--- src/rtl/throw_power_meter.sv ---
// Charge-and-release throw power meter: ramps power while the serving player
// holds the left button, freezes it on release and flags the throw until end_throw.
module throw_power_meter #(
  parameter int POWER_W     = 4,
  parameter int STEP_CYCLES = 2820000,
  parameter int MIN_POWER   = 0,
  parameter int MAX_POWER   = 15,
  parameter int MODE        = 0,
  parameter int PID_W       = 2
) (
  input  logic               clk60MHz,
  input  logic               rst,
  input  logic               left,
  input  logic [PID_W-1:0]   turn,
  input  logic [PID_W-1:0]   current_player,
  input  logic               end_throw,
  input  logic               abort,
  output logic [POWER_W-1:0] power,
  output logic               throw_flag,
  output logic               charging,
  output logic               release_pulse,
  output logic [1:0]         state_dbg
);

  localparam int CW = $clog2(STEP_CYCLES + 1);
  localparam logic [CW-1:0]      STEP_LAST = CW'(STEP_CYCLES - 1);
  localparam logic [POWER_W-1:0] MIN_P     = POWER_W'(MIN_POWER);
  localparam logic [POWER_W-1:0] MAX_P     = POWER_W'(MAX_POWER);

  typedef enum logic [1:0] {IDLE = 2'd0, CHARGE = 2'd1, HOLD = 2'd2} state_t;

  state_t             state_q, state_d;
  logic [POWER_W-1:0] power_q, power_d, power_step;
  logic [CW-1:0]      cnt_q, cnt_d;
  logic               dir_down_q, dir_down_d, dir_step;
  logic               armed_q, armed_d;
  logic               flag_q, flag_d;
  logic               pulse_q, pulse_d;
  logic               my_turn;

  assign my_turn = (turn == current_player);

  // Next power value for one ramp step; never leaves [MIN_P, MAX_P].
  always_comb begin
    power_step = power_q;
    dir_step   = dir_down_q;
    case (MODE)
      1: power_step = (power_q == MAX_P) ? MIN_P : power_q + 1'b1;
      2: begin
        if (!dir_down_q) begin
          if (power_q == MAX_P) begin
            dir_step   = 1'b1;
            power_step = power_q - 1'b1;
          end else begin
            power_step = power_q + 1'b1;
          end
        end else begin
          if (power_q == MIN_P) begin
            dir_step   = 1'b0;
            power_step = power_q + 1'b1;
          end else begin
            power_step = power_q - 1'b1;
          end
        end
      end
      default: if (power_q != MAX_P) power_step = power_q + 1'b1;
    endcase
  end

  always_comb begin
    state_d    = state_q;
    power_d    = power_q;
    cnt_d      = cnt_q;
    dir_down_d = dir_down_q;
    armed_d    = armed_q;
    flag_d     = 1'b0;
    pulse_d    = 1'b0;
    case (state_q)
      IDLE: begin
        power_d = '0;
        if (!left) begin
          armed_d = 1'b1;
        end else if (my_turn && armed_q && !abort) begin
          state_d    = CHARGE;
          power_d    = MIN_P;
          cnt_d      = '0;
          dir_down_d = 1'b0;
          armed_d    = 1'b0;
        end
      end
      CHARGE: begin
        if (abort || !my_turn) begin
          state_d = IDLE;
          power_d = '0;
          cnt_d   = '0;
        end else if (!left) begin
          // A step falling due on the release cycle is dropped.
          state_d = HOLD;
          cnt_d   = '0;
          flag_d  = 1'b1;
          pulse_d = 1'b1;
        end else if (cnt_q == STEP_LAST) begin
          cnt_d      = '0;
          power_d    = power_step;
          dir_down_d = dir_step;
        end else begin
          cnt_d = cnt_q + CW'(1);
        end
      end
      HOLD: begin
        if (end_throw) begin
          state_d = IDLE;
          power_d = '0;
        end else begin
          flag_d = 1'b1;
        end
      end
      default: begin
        state_d    = IDLE;
        power_d    = '0;
        cnt_d      = '0;
        dir_down_d = 1'b0;
        armed_d    = 1'b0;
      end
    endcase
  end

  always_ff @(posedge clk60MHz) begin
    if (rst) begin
      state_q    <= IDLE;
      power_q    <= '0;
      cnt_q      <= '0;
      dir_down_q <= 1'b0;
      armed_q    <= 1'b1;
      flag_q     <= 1'b0;
      pulse_q    <= 1'b0;
    end else begin
      state_q    <= state_d;
      power_q    <= power_d;
      cnt_q      <= cnt_d;
      dir_down_q <= dir_down_d;
      armed_q    <= armed_d;
      flag_q     <= flag_d;
      pulse_q    <= pulse_d;
    end
  end

  assign power         = power_q;
  assign throw_flag    = flag_q;
  assign release_pulse = pulse_q;
  assign charging      = (state_q == CHARGE);
  assign state_dbg     = state_q;

endmodule

--- config.mk ---
export PLATFORM = asap7
export DESIGN_NAME = throw_power_meter
export DESIGN_NICKNAME = d
export VERILOG_FILES = /design/src/rtl/throw_power_meter.sv
export SDC_FILE = /design/constraint.sdc
export NUM_CORES = 1
export LEC_CHECK = 0
export BUFFER_PORTS_ARGS = -buffer_cell BUFx4_ASAP7_75t_R
export CORE_ASPECT_RATIO = 0.7
export CORE_MARGIN = 2
export CORE_UTILIZATION = 59
export CORNER = WC
export DETAILED_ROUTE_END_ITERATION = 8
export HOLD_SLACK_MARGIN = 15.0
export PLACE_DENSITY = 0.79
export SETUP_SLACK_MARGIN = 15.0
export SLEW_MARGIN = 30
export SYNTH_ARGS = -nofsm -noshare
export SYNTH_HDL_FRONTEND = slang
export SYNTH_SLANG_ARGS = --single-unit
--- constraint.sdc ---
# times in ps, capacitances in fF
create_clock -name clk60MHz -period 760 [get_ports clk60MHz]
set_input_delay 152 -clock clk60MHz [delete_from_list [all_inputs] [get_ports clk60MHz]]
set_output_delay 152 -clock clk60MHz [all_outputs]
set_load 3 [all_outputs]
==> impl_metrics.ini, run 1 <==
[route]
drt_iter0_drc = 64
firstDrtPassIters = 2
drc = 0
num_vias = 1809
via_per_inst = 7.179
m4_length_um = 51
routed_wl_um = 446
dr_wl_m3_um = 200
detail_route.wl_per_cell_um = 1.770
drt-m2-wl_um = 182
top_layer = M5
ant_nets = 0

[placement]
pre_cts_slack_ps = 173.2
gp_congestion = 0.5501
portBuffers = 17
dp_hpwl_um = 343.5

[layout]
n_antenna_cell = 0
drive_above_1_share_pct = 27.10
syn2layout_area_growth_pct = 7.869
fin_nets = 224

[synthesis]
yosysTopAreaCell = DFFHQNx1
post-synth-top-area-fraction_pct = 35.35
synth_nets = 217
synthAdderAreaFrac_pct = 0
synth_comb_area_leader = simple AND/OR/NAND/NOR gates
synthCells = 208
synth_area_leaders = DFFHQNx1 35%, OR3x1 5.1%, OAI21x1 5.0%, NAND2x1 4.8%, BUFx2 4.6%
yosysUniqueCellTypes = 29
synth_compound_area_share_pct = 17.33
avgSynthCellArea_um2 = 0.1229
yosys_register_bits = 31
seq_area_frac_synth_pct = 35.35
yosysWarnings = 1
synth_area_um2 = 25.57
synthSimpleGateAreaFrac_pct = 35.29
synth_xor_area_share_pct = 3.193

[grt]
grt_pass1_vias = 1735
grt_usage_pct = 4.959
grt_max_degree = 19
grt_pass1_wl_um = 746
overflow = 0

[worst_setup_path]
cp_max_fo = 7
critPathMostFrequentCell = OR5x1
cp_cell_sequence = OR5x1 > OR5x1 > OR3x1 > OR5x1 > XNOR2x1 > AO32x1
path_buf_inv = 0
worstSetupPathType = flop to flop
startpoint = cnt_q[0]
crit_slowest_cell = DFFHQNx1
cp.required_ps = 830
crit_family = simple AND/OR/NAND/NOR gates
arrival_ps = 649
r2r_end = cnt_q[21]
crit_cells = 6
crit-reg2reg-launch = cnt_q[0]
setup.worst_path.end = cnt_q[21]
cp-start-kind = flop
cpPeakStageDelay_ps = 116
cp-end-kind = flop
r2r_setup_slack_ps = 181
r2r_cells = 6

[clock_tree]
root_buffer = BUFx2
h-tree-depth = 2
cts_buffer_depth = 2
cts.sinks = 31
hold_buffers = 0
numCtsBuffers = 5
post-cts-setup-buffer-count = 0
ctsResizeCount = 0
tritoncts = done
clock_latency_ps = 72
clk_pin_slew_ps = 40

[floorplanning]
core_area_um2 = 39.89
die_w_um = 11.87
dieHeight_um = 9.508
io_pins = 18
initial_utilization_pct = 64.11
rows = 19
die_area_um2 = 112.8

[sta]
fin_ws_ps = 181.3
tns_ps = 0
period_minus_slack_ps = 578.7
worst_slew_pin_slew_ps = 190.3
hold_viol_final = 0
maxSlewHeadroom_pct = 40.54
skew_ps = 6.461
setup-violations-final = 0
max_clock_freq_mhz = 1728
finalCritPeriodShare_pct = 76.14
slew_violations = 0
rsz0062_at_grt = no

[run_status]
status = finished clean

[worst_hold_path]
min_path_type = flop to flop

[run]
maxCapViolCount = 0

[pwr]
power_density_nw_per_um2 = 2206
p_leak_nw = 362.6
peakVddDrop_mv = 0.7497
[per-stage QoR]
| stage | instances | hold WS (ps) | total power (W) | utilization [%] | area (um^2) |
|---|---|---|---|---|---|
| after global routing | 252 | 105.5 | 0.00006255 | 69.15 | 27.59 |
| after global placement | 246 | 97.74 | 0.00004457 | 68.06 | 27.15 |
| after detailed placement | 246 | 98.41 | 0.00004469 | 68.06 | 27.15 |
| after CTS | 252 | 98.43 | 0.00006102 | 69.15 | 27.59 |
| after floorplan | 208 | 95.37 | 0.00004349 | - | 25.57 |
| final | 252 | 98.84 | 0.00006085 | 69.15 | 27.59 |
[layout by cell type, fill, tap and decap left out, types with 6 or more instances in the layout]
cell,instances
AND3x1,13
OR4x1,9
OR2x2,6
BUFx4,17
NOR2x1,12
AND2x2,12
INVx1,21
DFFHQNx1,31
BUFx2,7
OR3x1,15
AND4x1,7
NAND2x1,14
OAI21x1,11
OA211x2,7
[metal layers]
metal  vias up  global-route usage (%)
M7           -                       0
M6           0                       0
M5           0                   1.197
M4          15                   2.690
M3         107                   9.295
M2         952                   11.01
M1         735                       -
[worst min path at each step]
stage,start,end,cells past startpoint
2_1_floorplan,cnt_q[10],cnt_q[10],2
3_3_place_gp,cnt_q[10],cnt_q[10],2
3_5_place_dp,cnt_q[10],cnt_q[10],2
4_1_cts,cnt_q[10],cnt_q[10],2
5_1_grt,cnt_q[10],cnt_q[10],2
6_report,cnt_q[10],cnt_q[10],2
[cell usage after synthesis]
master / number
XNOR2x1: 1
INVx1: 21
AO22x1: 1
AND5x1: 3
AND3x1: 13
DFFHQNx1: 31
AO32x1: 2
OA211x2: 7
OA21x2: 4
NOR2x1: 12
XOR2x2: 1
AND2x2: 12
AOI221x1: 2
AO221x1: 1
NOR3x1: 1
OAI21x1: 11
OR5x1: 5
OA31x2: 1
AOI21x1: 3
OR2x2: 6
NAND2x1: 14
AO21x1: 3
OR3x1: 15
XNOR2x2: 3
AOI211x1: 1
BUFx2: 16
AND4x1: 7
BUFx3: 2
OR4x1: 9
[registers in the layout, summed over array words and instances, names as in the netlist]
register,flops
cnt_q,22
power,4
state_dbg,2
armed_q,1
release_pulse,1
throw_flag,1
[cell families (layout without fill, tap and decap cells)]
group                  Yosys count  count (layout)
XOR/XNOR                         5               5
AO/OA/AOI/OAI                   36              36
buffers and inverters           39              45
flip-flops                      31              31
AND/OR/NAND/NOR                 97              97
[worst register-to-register path: cells and delay by family, from the launching register on]
kind	cells	stage delay, ps
flip-flops	1	116
AND/OR/NAND/NOR	4	381
AO/OA/AOI/OAI	1	45
XOR/XNOR	1	36
[power breakdown]
part           internal [W]  switching, W  leakage (nW)
Combinational    0.00000208    0.00000271           279
Sequential        0.0000379  0.0000000794          78.4
Clock            0.00000626     0.0000115          5.66
Total             0.0000462     0.0000143           363
[area by class of cell]
type                            count  area [um^2]
Clock buffer                        6       0.4374
Fill cell                         196        12.31
Inverter                           21       0.9185
Multi-Input combinational cell    138        14.27
Sequential cell                    31        9.040
Tap cell                           38        1.108
Timing Repair Buffer               18        1.808
Note: power is estimated with default switching activity, not from simulation.
==> run 2, diff against run 1 <==
- ABC_AREA: not set -> 1
- CORE_UTILIZATION: 59 -> 55
- PLACE_DENSITY: 0.79 -> 0.76
- clock period: 760 -> 480 ps (I/O delays scaled with it)
==> run 2 against run 1 <==
Net effect:
- sequential share of layout area decreased by 8.6 points
- maximum frequency increased by 34%
- die area is 25% higher
- cell count up 42%
- non-clock buffer count up 11
- first-iteration DRC count decreased by 38%
- total power up 79%
- clock-buffer cell count grew 1
- via count up 28%
- critical endpoint is now cnt_q[9]
==> impl_metrics.ini, run 2 <==
[run_status]
status = finished clean

[synthesis]
yosysWarnings = 1
async_flop_share_pct = 0
yosysUniqueCellTypes = 24
post-synth-top-area-fraction_pct = 26.79
synthFlopType = DFFHQNx1
synth_common_cells = 52 x NAND2x1, 38 x NOR2x1, 37 x AOI21x1, 33 x INVx1, 31 x DFFHQNx1
synth_area_um2 = 33.74
yosysTopAreaCell = DFFHQNx1
synthCells = 287
yosysMostFrequentCell = NAND2x1
seq_area_frac_synth_pct = 26.79
synth_area_leaders = DFFHQNx1 27%, NAND2x1 13%, AOI21x1 13%, NOR2x1 9.9%, XOR2x2 6.2%
avgSynthCellArea_um2 = 0.1176
synth_nets = 296
yosys_register_bits = 31

[placement]
dp.cells = 351
pre_cts_slack_ps = 52.62
dp_hpwl_um = 485.2
placed_cell_area_um2 = 36.76
portBuffers = 17
gp_congestion = 0.5830

[worst_setup_path]
r2r_cells = 8
cp-end-kind = flop
crit-reg2reg-launch = cnt_q[0]
cp.required_ps = 531
arrival_ps = 482
cp-start-kind = flop
cp_max_fo = 4
setup.worst_path.end = cnt_q[9]
worstSetupPathType = flop to flop
r2r_setup_slack_ps = 49
startpoint = cnt_q[0]
r2r_end = cnt_q[9]

[clock_tree]
post-cts-setup-buffer-count = 0
ctsResizeCount = 0
tritoncts = done
numCtsBuffers = 5
h-tree-depth = 2
hold_buffers = 0
cts_buffer_depth = 2
clk_pin_slew_ps = 46
root_buffer = BUFx2
cts.sinks = 31
clock_latency_ps = 75

[floorplanning]
die_w_um = 13.36
dieHeight_um = 10.55
rows = 23
core_area_um2 = 57.68
io_pins = 18
initial_utilization_pct = 58.49
die_area_um2 = 141.0

[layout]
final_common_cell = NAND2x1
largest_reg_flops = 22
fin_nets = 321
fin_cells = 358
final_cell_mix = 52 x NAND2x1, 38 x NOR2x1, 37 x AOI21x1
multi_input_area_um2 = 22.02
fillers = 321
syn2layout_area_growth_pct = 10.98
n_antenna_cell = 0
design_area_um2 = 37.44
seq_area_um2 = 9.040
top_register = cnt_q
drive_above_1_share_pct = 23.40

[route]
num_vias = 2315
routed_wl_um = 603
detail_route.wl_per_cell_um = 1.684
firstDrtPassIters = 6
via_per_inst = 6.466
drt_iter0_drc = 40
ant_nets = 0
drc = 0
m4_length_um = 42
drt-m2-wl_um = 272
dr_wl_m3_um = 266

[grt]
grt_usage_pct = 5.571
overflow = 0
grt_pass1_wl_mm = 1.031
grt_max_degree = 32
grt_pass1_vias = 2253

[sta]
rsz0062_at_grt = no
skew_ps = 6.173
fin_ws_ps = 49.26
max_clock_freq_mhz = 2322
setup-violations-final = 0
period_minus_slack_ps = 430.7
hold_viol_final = 0
worst_slew_pin_slew_ps = 152.8
slew_violations = 0
finalCritPeriodShare_pct = 89.74
holdWs_ps = 76.82
maxSlewHeadroom_pct = 52.26
tns_ps = 0

[worst_hold_path]
min_path_type = primary input to flop

[pwr]
power_density_nw_per_um2 = 2909
p_leak_nw = 498.1
peakVddDrop_mv = 1.639

[run]
maxCapViolCount = 0
[run 2: changes by cell type after synthesis, sizes merged, moves of 12 or more]
cell and change:
NOR2 +28, NAND2 +39, XOR2 +12, AOI21 +34, OR3 -14, INV +14
[run 2: layout make-up]
| cell class | count | area share (%) |
|---|---|---|
| Sequential cell | 31 | 24.14 |
| Inverter | 35 | 4.245 |
| Multi-Input combinational cell | 210 | 58.80 |
| Clock buffer | 7 | 1.830 |
| Tap cell | 46 | 3.583 |
| Timing Repair Buffer | 29 | 7.399 |
[run 2: layer usage]
metal	GRT usage [%]	vias up	part of all wire (%)
M7	0	-	0
M3	10.16	100	44
M1	-	952	-
M4	1.732	23	7.0
M2	13.61	1240	45
M5	1.493	0	3.5
M6	0	0	0
[run 2: worst min path at each step]
stage,from,to,slack [ps],cells after the start
after floorplan,power[3],power[3],76,1
after global placement,power[3],power[3],79,1
after detailed placement,power[3],power[3],80,1
after CTS,left,release_pulse,76,3
after global routing,left,state_dbg[0],73,3
final,left,state_dbg[0],77,3
[run 2: per-stage QoR]
stage                       power, W  utilization [%]
after floorplan           0.00007075                -
after global placement    0.00007305            63.73
after global routing       0.0001120            64.91
final                      0.0001089            64.91
after CTS                  0.0001095            64.91
after detailed placement  0.00007319            63.73
[run 2: logic make-up (layout without fill, tap and decap cells)]
kind of cell	count (synthesis)	count (layout)	share of synthesized area [%]
simple gates	131	131	36.95
compound gates	64	64	21.18
buf+inv	46	71	7.952
flops	31	31	26.79
xor+xnor	15	15	7.131
[run 2: where the power goes]
| group | switching, W | internal (W) | total, W | leakage (nW) |
|---|---|---|---|---|
| logic | 0.00000616 | 0.00000350 | 0.0000101 | 409 |
| registers | 0.000000290 | 0.0000601 | 0.0000604 | 78.4 |
| clock network | 0.0000203 | 0.0000181 | 0.0000384 | 10.8 |
[run 2: critical path, cell delays in order, from the launching register on]
cell and delay [ps]:
DFFHQNx1 107, NOR2x1 48, NAND2x1 37, NOR2x1 49, NAND2x1 49, NOR2x1 28
XOR2x2 54, NAND2x1 15, AOI21x1 17
